==> src/rtl/tick_gen_multi.sv <==
// Multi-channel programmable tick generator. Each channel counts down from its
// period and emits a one-cycle tick on expiry, either periodically or once.
module tick_gen_multi #(
  parameter int unsigned WIDTH = 16,
  parameter int unsigned NCH   = 4,
  localparam int unsigned CHW  = (NCH > 1) ? $clog2(NCH) : 1
) (
  input  logic             clk,
  input  logic             rst,
  input  logic             en,
  input  logic             cfg_we,
  input  logic [CHW-1:0]   cfg_ch,
  input  logic [WIDTH-1:0] cfg_period,
  input  logic             cfg_oneshot,
  input  logic             cfg_start,
  input  logic             cfg_stop,
  output logic [NCH-1:0]   tick,
  output logic [NCH-1:0]   busy,
  output logic [NCH-1:0]   done
);

  typedef enum logic [1:0] {StIdle, StRun, StDone} state_e;

  state_e           state_q  [NCH];
  state_e           state_d  [NCH];
  logic [WIDTH-1:0] period_q [NCH];
  logic [WIDTH-1:0] period_d [NCH];
  logic [WIDTH-1:0] count_q  [NCH];
  logic [WIDTH-1:0] count_d  [NCH];
  logic             mode_q   [NCH];
  logic             mode_d   [NCH];
  logic             tick_q   [NCH];
  logic             tick_d   [NCH];

  always_ff @(posedge clk) begin
    if (rst) begin
      for (int i = 0; i < NCH; i++) begin
        state_q[i]  <= StIdle;
        period_q[i] <= '0;
        count_q[i]  <= '0;
        mode_q[i]   <= 1'b0;
        tick_q[i]   <= 1'b0;
      end
    end else begin
      for (int i = 0; i < NCH; i++) begin
        state_q[i]  <= state_d[i];
        period_q[i] <= period_d[i];
        count_q[i]  <= count_d[i];
        mode_q[i]   <= mode_d[i];
        tick_q[i]   <= tick_d[i];
      end
    end
  end

  always_comb begin
    for (int i = 0; i < NCH; i++) begin
      logic hit;
      logic step;
      state_d[i]  = state_q[i];
      period_d[i] = period_q[i];
      count_d[i]  = count_q[i];
      mode_d[i]   = mode_q[i];
      tick_d[i]   = 1'b0;
      // Out-of-range cfg_ch never matches any i, so such writes are dropped.
      hit  = cfg_we && (cfg_ch == CHW'(i));
      step = (state_q[i] == StRun) && en && !(hit && (cfg_start || cfg_stop));
      if (hit) begin
        period_d[i] = cfg_period;
        mode_d[i]   = cfg_oneshot;
        if (cfg_stop) begin
          state_d[i] = StIdle;
          count_d[i] = '0;
        end else if (cfg_start) begin
          state_d[i] = StRun;
          count_d[i] = cfg_period;
        end
      end
      if (step) begin
        if (count_q[i] == '0) begin
          // Reload from the pre-write period so a same-cycle plain write waits.
          tick_d[i]  = 1'b1;
          count_d[i] = period_q[i];
          if (mode_q[i]) state_d[i] = StDone;
        end else begin
          count_d[i] = count_q[i] - 1'b1;
        end
      end
    end
  end

  always_comb begin
    for (int i = 0; i < NCH; i++) begin
      tick[i] = tick_q[i];
      busy[i] = (state_q[i] == StRun);
      done[i] = (state_q[i] == StDone);
    end
  end

endmodule
==> config.mk <==
export PLATFORM = ihp-sg13g2
export DESIGN_NAME = tick_gen_multi
export DESIGN_NICKNAME = d
export VERILOG_FILES = /design/src/rtl/tick_gen_multi.sv
export SDC_FILE = /design/constraint.sdc
export NUM_CORES = 1
export LEC_CHECK = 0
export BUFFER_PORTS_ARGS = -buffer_cell sg13g2_buf_2
export CAP_MARGIN = 20
export CORE_ASPECT_RATIO = 0.9
export CORE_MARGIN = 22
export CORE_UTILIZATION = 52
export CTS_BUF_LIST = sg13g2_buf_8
export DETAILED_ROUTE_END_ITERATION = 8
export HOLD_SLACK_MARGIN = 0.06
export PLACE_DENSITY = 0.71
export SYNTH_ARGS = -nofsm -noshare
export SYNTH_HDL_FRONTEND = slang
export SYNTH_SLANG_ARGS = --single-unit
==> constraint.sdc <==
create_clock -name clk -period 1.95 [get_ports clk]
set_clock_uncertainty 0.1 [all_clocks]
set_input_delay 0.39 -clock clk [delete_from_list [all_inputs] [get_ports clk]]
set_output_delay 0.39 -clock clk [all_outputs]
set_load 0.01 [all_outputs]
==> summary.txt, run 1 <==
antenna violations before repair: 0
core area: 29900 µm²
postcts setup bufs: 0
crit share post-route: 79.4%
PwrDens: 438 nW/µm²
die area: 47900 µm²
TAP cells: 0
violated checks: fanout limit
Critical Path Start: count_q[2][0]$_SDFFE_PP0P_
vias per cell: 6.25
CP Data Required Time: 2.04 ns
Total GRT Usage: 9.91%
via count: 8118
Worst-Skew Late Latency: 0.31 ns
YS warnings: 1
final slew viol count: 0
Yosys cell types: 40
CTS tree: done
max_cap viols: 0
critical path arrival: 1.64 ns
row count: 43
Setup Viol. Count Final: 0
CTS buffer count: 49
first-iteration detailed-routing DRC count: 474
Port-buffer cells: 36
H-tree depth: 5
post-route ant nets: 0
# hold bufs at CTS: 0
FILL cells: 1640
Syn-to-layout area delta: 13.7%
final-stage net count: 1309
final hold vios: 0
DR pass1 iterations: 5
VDD IR max: 0.0104 V
drt wl/cell: 27.8 µm
Worst slew margin: 81.0%
synthesized area: 15900 µm²
Residual DRC: 0
worst min path class: reg2reg
mux share of post-synthesis cell area: 0.457%
CP max FO: 7
CTS resizes: 0
compound-cell area share of the yosys netlist: 17.3%
final core utilization: 60.4%
element type at the critical path end: flop
RSZ-0062 raised after global routing: no
max-fanout violation count: 1
Seq/Total Area, Yosys: 44.4%
Initial Utilization: 53.1%
kind of critical path: reg2reg
startpoint types: flop
vias in the first global route: 7998
Syn Area/Cell: 14.8 µm²
Congestion Overflow GR: 0
outcome: finished with violations
post-DP HPWL: 27.1 mm
Crit Reg-Reg Startpoint: count_q[2][0]$_SDFFE_PP0P_
share of layout cells above drive strength 1: 8.63%
first-pass GRT wire length: 54.6 mm
Syn Inst Count: 1075
number of I/O pins: 37
clock sink total: 144
Tmin final: 1.55 ns
Final Wtd Congestion: 0.498
Worst-path clk slew: 0.03 ns
Setup Total Neg Slack: 0 ns
Seq cells post-synth: 144
Die Width: 228 µm
clock tree buffer depth: 3
Die Ht: 210 µm
pin count of the biggest net entering global routing: 17
final wirelength: 36.1 mm
diode count: 0
largest family of logic cells by synthesized area: simple AND/OR/NAND/NOR gates
start point of the worst hold path: period_q[1][8]$_SDFFE_PP0P_
Leak Pwr: 815 nW
clock root cell: buf_8
XOR/XNOR Fraction of Synth Area: 3.47%
Worst Tran Pin Value: 0.477 ns
simple-gate share of the synthesized area: 25.4%
Fmax: 646 MHz
-- per-layer routing --
| layer | wire [µm] | global-route usage (%) | vias to the layer above |
|---|---|---|---|
| Metal5 | 58 | 0 | - |
| Metal2 | 18600 | 24.2 | 3815 |
| Metal3 | 16300 | 16.1 | 202 |
| Metal1 | - | - | 4096 |
| Metal4 | 1110 | 0.145 | 5 |
-- layout by cell type (no fill, tap or decap), types with 8 or more instances in the layout --
cell type	instances
a22oi_1	10
nor2_1	46
a21o_1	19
nand3_1	44
xnor2_1	25
buf_2	43
o21ai_1	84
nor4_2	8
or3_1	11
nand3b_1	16
or2_1	10
inv_1	65
nand2_1	173
xor2_1	13
buf_8	49
and2_1	21
a21oi_1	133
tiehi	144
nor4_1	20
buf_1	82
nand4_1	16
nor2b_1	21
a221oi_1	30
dfrbpq_1	144
nor3_1	36
-- synth_stat cells --
| cell | count | area share [%] |
|---|---|---|
| or3_2 | 1 | 0.091 |
| dfrbpq_1 | 144 | 44 |
| tiehi | 1 | 0.046 |
| nor4_1 | 20 | 1.4 |
| nand3b_1 | 16 | 1.3 |
| nor2b_1 | 21 | 1.2 |
| nand2b_1 | 6 | 0.34 |
| nor2_2 | 2 | 0.14 |
| xor2_1 | 13 | 1.2 |
| nor4_2 | 8 | 1.1 |
| and4_1 | 2 | 0.18 |
| or3_1 | 11 | 0.88 |
| and3_1 | 5 | 0.40 |
| inv_1 | 49 | 1.7 |
| buf_1 | 64 | 2.9 |
| nor3_2 | 1 | 0.10 |
| a21o_1 | 19 | 1.5 |
| a221oi_1 | 30 | 2.7 |
| or2_1 | 10 | 0.57 |
| buf_2 | 26 | 1.5 |
| xnor2_1 | 25 | 2.3 |
| nand4_1 | 16 | 1.1 |
| inv_2 | 1 | 0.046 |
| nand2_2 | 1 | 0.069 |
| and2_1 | 21 | 1.2 |
| buf_16 | 1 | 0.29 |
| a22oi_1 | 10 | 0.68 |
| a21oi_1 | 133 | 7.6 |
| nand2_1 | 173 | 7.9 |
| nor2_1 | 46 | 2.1 |
| nand3_1 | 44 | 2.5 |
| or4_2 | 1 | 0.10 |
| nor3_1 | 36 | 2.1 |
| buf_4 | 15 | 1.4 |
| o21ai_1 | 84 | 4.8 |
| buf_8 | 7 | 1.0 |
| mux2_1 | 4 | 0.46 |
| or4_1 | 6 | 0.55 |
| nor2b_2 | 1 | 0.080 |
| or2_2 | 1 | 0.069 |
-- critical path, cell delays in order, from the launching register on --
cell,delay (ns)
dfrbpq_1,0.24
nor4_2,0.24
and4_1,0.23
buf_1,0.16
nand4_1,0.19
a221oi_1,0.21
nor2_1,0.06
-- final timing paths --
check	slack, ns	cells after the start	endpoint
max	0.40	6	count_q[2][3]$_SDFFE_PP0P_
min	0.19	2	period_q[1][8]$_SDFFE_PP0P_
max reg2reg	0.40	6	count_q[2][3]$_SDFFE_PP0P_
min reg2reg	0.19	2	period_q[1][8]$_SDFFE_PP0P_
-- cell type report --
| type | instances | area, µm² | area share (%) |
|---|---|---|---|
| Inverter | 50 | 274 | 1.52 |
| Timing Repair Buffer | 128 | 1030 | 5.70 |
| Clock inverter | 16 | 87.1 | 0.482 |
| Clock buffer | 49 | 1160 | 6.40 |
| Multi-Input combinational cell | 767 | 7410 | 41.0 |
| Sequential cell | 144 | 7050 | 39.1 |
| Tie cell | 144 | 1050 | 5.79 |
-- registers in the layout, summed over array words and instances (netlist names) --
name      cells
period_q     64
count_q      64
tick_q        4
state_q       8
mode_q        4
-- kinds of logic after synthesis --
family | count (synthesis)
xor+xnor | 38
buf+inv | 163
compound gates | 276
simple gates | 449
mux | 4
flops | 144
other cells | 1
-- through the flow --
step | worst slack [ns] | power, mW | hold slack [ns] | instance area, µm² | instances
5_1_grt | 0.276 | 8.15 | 0.196 | 18100 | 1298
3_3_place_gp | 0.279 | 5.04 | 0.186 | 16800 | 1233
4_1_cts | 0.409 | 7.89 | 0.192 | 18100 | 1298
2_1_floorplan | 0.435 | 4.89 | 0.159 | 16900 | 1218
6_report | 0.401 | 7.91 | 0.194 | 18100 | 1298
3_5_place_dp | 0.211 | 5.05 | 0.190 | 16800 | 1233
-- power by group --
| part | switching (mW) | internal, mW |
|---|---|---|
| Sequential | 0.0668 | 4.14 |
| Clock | 0.996 | 1.86 |
| Combinational | 0.547 | 0.292 |
No activity file was read; power rests on OpenSTA's default activity.
==> run 2: changes to the inputs <==
--- a/config.mk
+++ b/config.mk
@@ -5,6 +5,7 @@
 export SDC_FILE = /design/constraint.sdc
 export NUM_CORES = 1
 export LEC_CHECK = 0
+export ABC_AREA = 1
 export BUFFER_PORTS_ARGS = -buffer_cell sg13g2_buf_2
 export CAP_MARGIN = 20
 export CORE_ASPECT_RATIO = 0.9
==> constraint.sdc (replaced) <==
create_clock -name clk -period 1.6 [get_ports clk]
set_clock_uncertainty 0.1 [all_clocks]
set_input_delay 0.32 -clock clk [delete_from_list [all_inputs] [get_ports clk]]
set_output_delay 0.32 -clock clk [all_outputs]
set_load 0.01 [all_outputs]
==> summary.txt, run 2 <==
outcome: finished with violations (unchanged)
violated checks: fanout limit, setup timing (was fanout limit)
RSZ-0062 raised after global routing: yes (was no)
Synth top area share: 48.5% (was 44.4%)
clock share of power: 34.6% (was 36.1%)
Largest regs: count_q x64, period_q x64, state_q x8 (unchanged)
Worst-Skew Late Latency: 0.31 ns (about the same)
Worst-path clk slew: 0.02 ns (was 0.03 ns)
FF-to-FF End: count_q[2][5]$_SDFFE_PP0P_ (was count_q[2][3]$_SDFFE_PP0P_)
cells taking the most area after synthesis: dfrbpq_1, a21oi_1, nand2_1 (was dfrbpq_1, nand2_1, a21oi_1)
post-route setup slack: -0.0726 ns (was 0.401 ns)
Top FF cell, synth: dfrbpq_1 (unchanged)
Setup Viol. Count Final: 43 (was 0)
final-stage net count: 1467 (was 1309)
switch share: 21.1% (was 20.4%)
Residual DRC: 0 (unchanged)
core area: 27300 µm² (was 29900 µm²)
Seq/Total Area, Yosys: 48.5% (was 44.4%)
YS warnings: 1 (unchanged)
sequential share of power: 52.2% (was 53.2%)
final wirelength: 33.2 mm (was 36.1 mm)
VDD IR max: 0.0109 V (was 0.0104 V)
Total GRT Usage: 9.71% (was 9.91%)
R2R Setup Slk: -0.07 ns (was 0.40 ns)
antenna violations before repair: 0 (unchanged)
Syn-to-layout area delta: 31.0% (was 13.7%)
max-fanout violation count: 1 (unchanged)
hold path cells: 2 (unchanged)
Die Width: 220 µm (was 228 µm)
Layout Cells excl Fill: 1456 (was 1298)
cell taking the most area after synthesis: dfrbpq_1 (unchanged)
critical path arrival: 1.75 ns (was 1.64 ns)
first-iteration detailed-routing DRC count: 377 (was 474)
Yosys cell types: 17 (was 40)
area of the multi-input gates: 6750 µm² (was 7410 µm²)
final hold vios: 0 (unchanged)
Fmax: 598 MHz (was 646 MHz)
commonest non-fill, non-tap cell in the layout: a21oi_1 (was nand2_1)
Syn Inst Count: 1075 (unchanged)
start point of the worst hold path: rst (was period_q[1][8]$_SDFFE_PP0P_)
worst hold endpoint: state_q[0][1]$_SDFF_PP0_ (was period_q[1][8]$_SDFFE_PP0P_)
crit share post-route: 105% (was 79.4%)
vias per cell: 5.45 (was 6.25)
max_cap viols: 0 (unchanged)
CP max FO: 8 (was 7)
row count: 41 (was 43)
first-pass GRT wire length: 50.4 mm (was 54.6 mm)
via count: 7932 (was 8118)
Initial Utilization: 53.3% (was 53.1%)
post-route ant nets: 0 (unchanged)
Crit Reg-Reg Startpoint: count_q[2][0]$_SDFFE_PP0P_ (unchanged)
TAP cells: 0 (unchanged)
clock tree buffer depth: 3 (unchanged)
worst min path class: in2reg (was reg2reg)
internal power: 7.88 mW (was 6.30 mW)
final hold slack: 0.0929 ns (was 0.194 ns)
Cell Area, Placed: 17100 µm² (was 16800 µm²)
Worst slew margin: 86.1% (was 81.0%)
Seq cells post-synth: 144 (unchanged)
Comb pwr share: 13.2% (was 10.6%)
H-tree depth: 5 (unchanged)
CP Data Required Time: 1.68 ns (was 2.04 ns)
pin count of the biggest net entering global routing: 17 (unchanged)
share of layout cells above drive strength 1: 20.7% (was 8.63%)
Syn Area/Cell: 13.5 µm² (was 14.8 µm²)
clock root cell: buf_8 (unchanged)
number of I/O pins: 37 (unchanged)
diode count: 0 (unchanged)
CTS tree: done (unchanged)
final slew viol count: 0 (unchanged)
vias in the first global route: 7906 (was 7998)
Port-buffer cells: 36 (unchanged)
clock sink total: 144 (unchanged)
top cells by count, synth: a21oi_1, nand2_1, inv_1 (was nand2_1, dfrbpq_1, a21oi_1)
Worst Reg-to-Reg Cells: 12 (was 6)
Congestion Overflow GR: 0 (unchanged)
final instance area: 19100 µm² (was 18100 µm²)
PwrDens: 524 nW/µm² (was 438 nW/µm²)
Tmin final: 1.67 ns (was 1.55 ns)
drt wl/cell: 22.8 µm (was 27.8 µm)
startpoint types: flop (unchanged)
Final Wtd Congestion: 0.490 (was 0.498)
Switching Power: 2.11 mW (was 1.61 mW)
# hold bufs at CTS: 0 (unchanged)
commonest cells after routing, fill and taps aside: a21oi_1, inv_1, buf_1 (was nand2_1, dfrbpq_1, tiehi)
die area: 44700 µm² (was 47900 µm²)
CTS buffer count: 49 (unchanged)
kind of critical path: reg2reg (unchanged)
Leak Pwr: 621 nW (was 815 nW)
Setup Total Neg Slack: -1.28 ns (was 0 ns)
post-DP HPWL: 25.2 mm (was 27.1 mm)
Seq. cell area: 7060 µm² (was 7050 µm²)
Die Ht: 203 µm (was 210 µm)
FILL cells: 1349 (was 1640)
DP Cell Count: 1378 (was 1233)
DR pass1 iterations: 5 (unchanged)
element type at the critical path end: flop (unchanged)
synthesized area: 14600 µm² (was 15900 µm²)
top-count cell post-synth: a21oi_1 (was nand2_1)
Worst Tran Pin Value: 0.349 ns (was 0.477 ns)
run 2: worst max-delay path by stage:
| stage | from | slack, ns | cells past startpoint | to |
|---|---|---|---|---|
| after CTS | count_q[3][0]$_SDFFE_PP0P_ | -0.04 | 11 | count_q[3][5]$_SDFFE_PP0P_ |
| final | count_q[2][0]$_SDFFE_PP0P_ | -0.07 | 12 | count_q[2][5]$_SDFFE_PP0P_ |
| after detailed placement | cfg_we | -0.13 | 13 | count_q[0][6]$_SDFFE_PP0P_ |
| after floorplan | count_q[1][0]$_SDFFE_PP0P_ | -0.18 | 10 | state_q[0][2]$_SDFF_PP0_ |
| after global placement | cfg_we | -0.07 | 13 | count_q[0][4]$_SDFFE_PP0P_ |
| after global routing | count_q[3][0]$_SDFFE_PP0P_ | -0.20 | 11 | count_q[3][5]$_SDFFE_PP0P_ |
run 2: kinds of logic (layout without fill, tap and decap cells):
family	Yosys count	in the layout	synth area share, %
flops	144	144	48.5
simple gates	320	320	17.6
other cells	1	144	0.0499
compound gates	390	390	24.3
xor+xnor	2	2	0.199
buf+inv	218	456	9.39
run 2: what timing repair did:
action,4_1_cts,5_1_grt
resized for setup,45,103
setup buffers,11,10
pin swaps,2,3
endpoints found under the setup margin,34,76
run 2: cell type report:
| cell class | instances | area share, % |
|---|---|---|
| Inverter | 155 | 4.44 |
| Clock inverter | 16 | 0.457 |
| Tie cell | 144 | 5.48 |
| Clock buffer | 49 | 6.06 |
| Timing Repair Buffer | 236 | 11.1 |
| Multi-Input combinational cell | 712 | 35.4 |
| Sequential cell | 144 | 37.0 |
run 2: power by group through the flow:
stage | clock network (mW) | registers, mW | logic, mW
3_5_place_dp | 0 | 5.25 | 1.09
5_1_grt | 3.63 | 5.22 | 1.46
2_1_floorplan | 0 | 5.23 | 0.700
3_3_place_gp | 0 | 5.24 | 1.07
6_report | 3.46 | 5.21 | 1.32
4_1_cts | 3.46 | 5.21 | 1.17
run 2: through the flow:
step,util [%],power [mW],setup slack [ns]
floorplan,-,5.93,-0.185
global placement,62.5,6.32,-0.0734
detailed placement,62.5,6.34,-0.127
CTS,68.0,9.84,-0.0431
global route,69.8,10.3,-0.205
finish,69.8,9.99,-0.0726
run 2: worst max-delay path: stages (launching register included):
cell and delay, ns:
dfrbpq_2 0.18, nor2_2 0.07, nand4_1 0.16, nor3_2 0.13
nand4_1 0.17, nor3_2 0.12, nand3_1 0.13, nor3_2 0.12
buf_2 0.13, buf_8 0.10, nand2_2 0.06, nand2_2 0.04
a21oi_2 0.05
run 2: per-layer routing:
metal | routed length, µm | global-route usage [%]
Metal3 | 14800 | 16.1
Metal4 | 1310 | 0.500
Metal2 | 16900 | 22.7
Metal5 | 203 | 0.164
==> run 3: changes to the inputs <==
--- a/config.mk
+++ b/config.mk
@@ -10,11 +10,10 @@
 export CAP_MARGIN = 20
 export CORE_ASPECT_RATIO = 0.9
 export CORE_MARGIN = 22
-export CORE_UTILIZATION = 52
+export CORE_UTILIZATION = 40
 export CTS_BUF_LIST = sg13g2_buf_8
 export DETAILED_ROUTE_END_ITERATION = 8
 export HOLD_SLACK_MARGIN = 0.06
-export PLACE_DENSITY = 0.71
 export SYNTH_ARGS = -nofsm -noshare
 export SYNTH_HDL_FRONTEND = slang
 export SYNTH_SLANG_ARGS = --single-unit
==> summary.txt, run 3 (synthesis results as in run 2) <==
Setup Viol. Count Final: 63 (was 43)
switch share: 21.3% (was 21.1%)
RSZ-0062 raised after global routing: yes (unchanged)
Die Ht: 225 µm (was 203 µm)
crit share post-route: 106% (was 105%)
VDD IR max: 0.0300 V (was 0.0109 V)
sequential share of power: 51.9% (was 52.2%)
FILL cells: 2087 (was 1349)
element type at the critical path end: flop (unchanged)
Worst-Skew Late Latency: 0.30 ns (was 0.31 ns)
via count: 8043 (was 7932)
final slew viol count: 0 (unchanged)
Seq. cell area: 7070 µm² (was 7060 µm²)
Leak Pwr: 1120 nW (was 621 nW)
antenna violations before repair: 0 (unchanged)
vias in the first global route: 8096 (was 7906)
Layout Cells excl Fill: 1467 (was 1456)
internal power: 7.91 mW (was 7.88 mW)
dpl ws: -0.121 ns (was -0.127 ns)
max-fanout violation count: 1 (unchanged)
TAP cells: 0 (unchanged)
drt wl/cell: 22.9 µm (was 22.8 µm)
Congestion Overflow GR: 0 (unchanged)
diode count: 0 (unchanged)
CTS buffer count: 49 (unchanged)
Worst Tran Pin Value: 0.277 ns (was 0.349 ns)
CTS tree: done (unchanged)
Fmax: 587 MHz (was 598 MHz)
final hold vios: 0 (unchanged)
final core utilization: 54.0% (was 69.8%)
share of layout cells above drive strength 1: 22.8% (was 20.7%)
violated checks: fanout limit, setup timing (unchanged)
Initial Utilization: 40.8% (was 53.3%)
pin count of the biggest net entering global routing: 17 (unchanged)
area of the multi-input gates: 6840 µm² (was 6750 µm²)
PwrDens: 522 nW/µm² (was 524 nW/µm²)
post-route setup slack: -0.102 ns (was -0.0726 ns)
vias per cell: 5.48 (was 5.45)
Die Width: 245 µm (was 220 µm)
clock sink total: 144 (unchanged)
core area: 35600 µm² (was 27300 µm²)
CP Data Required Time: 1.68 ns (about the same)
Switching Power: 2.14 mW (was 2.11 mW)
clock share of power: 34.6% (about the same)
Comb pwr share: 13.6% (was 13.2%)
critical path arrival: 1.78 ns (was 1.75 ns)
Tmin final: 1.70 ns (was 1.67 ns)
number of I/O pins: 37 (unchanged)
Final Wtd Congestion: 0.501 (was 0.490)
Setup Total Neg Slack: -2.99 ns (was -1.28 ns)
first-iteration detailed-routing DRC count: 424 (was 377)
die area: 55100 µm² (was 44700 µm²)
clock root cell: buf_8 (unchanged)
clock tree buffer depth: 3 (unchanged)
first-pass GRT wire length: 52.1 mm (was 50.4 mm)
Residual DRC: 0 (unchanged)
Syn-to-layout area delta: 32.2% (was 31.0%)
startpoint types: flop (unchanged)
DP Cell Count: 1379 (was 1378)
commonest non-fill, non-tap cell in the layout: a21oi_1 (unchanged)
final-stage net count: 1478 (was 1467)
worst min path class: in2reg (unchanged)
DR pass1 iterations: 5 (unchanged)
Largest regs: count_q x64, period_q x64, state_q x8 (unchanged)
max_cap viols: 0 (unchanged)
commonest cells after routing, fill and taps aside: a21oi_1, inv_1, buf_1 (unchanged)
kind of critical path: reg2reg (unchanged)
Worst slew margin: 89.0% (was 86.1%)
# hold bufs at CTS: 0 (unchanged)
row count: 47 (was 41)
Worst-path clk slew: 0.02 ns (about the same)
H-tree depth: 5 (unchanged)
CP max FO: 4 (was 8)
R2R Setup Slk: -0.10 ns (was -0.07 ns)
post-DP HPWL: 25.8 mm (was 25.2 mm)
Total GRT Usage: 8.05% (was 9.71%)
final wirelength: 33.6 mm (was 33.2 mm)
post-route ant nets: 0 (unchanged)
outcome: finished with violations (unchanged)
Port-buffer cells: 36 (unchanged)
## run 3: timing repair
| item | 4_1_cts | 5_1_grt |
|---|---|---|
| resized for setup | 110 | 65 |
| setup buffers | 23 | 11 |
| endpoints found under the hold margin | 0 | 0 |
| endpoints found under the setup margin | 65 | 76 |
| pin swaps | 6 | 12 |
## run 3: path summary, 6_finish.rpt
kind | startpoint | cells after the start | endpoint
setup reg to reg | count_q[0][1]$_SDFFE_PP0P_ | 11 | count_q[0][12]$_SDFFE_PP0P_
hold / removal | rst | 2 | state_q[0][1]$_SDFF_PP0_
setup / recovery | count_q[0][1]$_SDFFE_PP0P_ | 11 | count_q[0][12]$_SDFFE_PP0P_
hold reg to reg | period_q[1][10]$_SDFFE_PP0P_ | 2 | period_q[1][10]$_SDFFE_PP0P_
## run 3: power by group through the flow
stage                     combinational [mW]  clock, mW  sequential, mW
after floorplan                        0.700          0            5.23
after global placement                  1.08          0            5.24
after detailed placement                1.09          0            5.24
after CTS                               1.27       3.50            5.21
after global routing                    1.51       3.67            5.22
final                                   1.36       3.47            5.21
## run 3: metrics by stage
step | power [mW] | instance area (µm²) | hold slack, ns
after floorplan | 5.93 | 15700 | 0.170
after global placement | 6.32 | 17100 | 0.183
after detailed placement | 6.34 | 17100 | 0.184
after CTS | 9.98 | 18900 | 0.122
after global routing | 10.4 | 19200 | 0.131
final | 10.0 | 19200 | 0.147
## run 3: worst max-delay path, stage by stage (launching register included)
cell and delay, ns:
dfrbpq_1 0.18, nor2_2 0.07, nand4_1 0.18, nor3_2 0.13, nand4_1 0.16, nor3_2 0.11
nand3_1 0.14, nor3_2 0.19, buf_2 0.17, nand2_2 0.06, nand2_2 0.04, a21oi_2 0.05
## run 3: cell type report
class | instances | share of cell area (%)
clock buffer | 49 | 6.00
clock inverter | 16 | 0.452
inverter | 155 | 4.41
multi-input combinational | 712 | 35.5
sequential | 144 | 36.7
tie | 144 | 5.43
timing repair buffer | 247 | 11.4
## run 3: layer usage
layer | track usage [%] | wire length (µm) | share of wire (%) | vias up
Metal5 | 0 | 66 | 0.20 | -
Metal4 | 0.0866 | 1060 | 3.2 | 10
Metal3 | 13.6 | 15400 | 46 | 188
Metal2 | 19.2 | 17000 | 51 | 3580
Metal1 | - | - | - | 4265
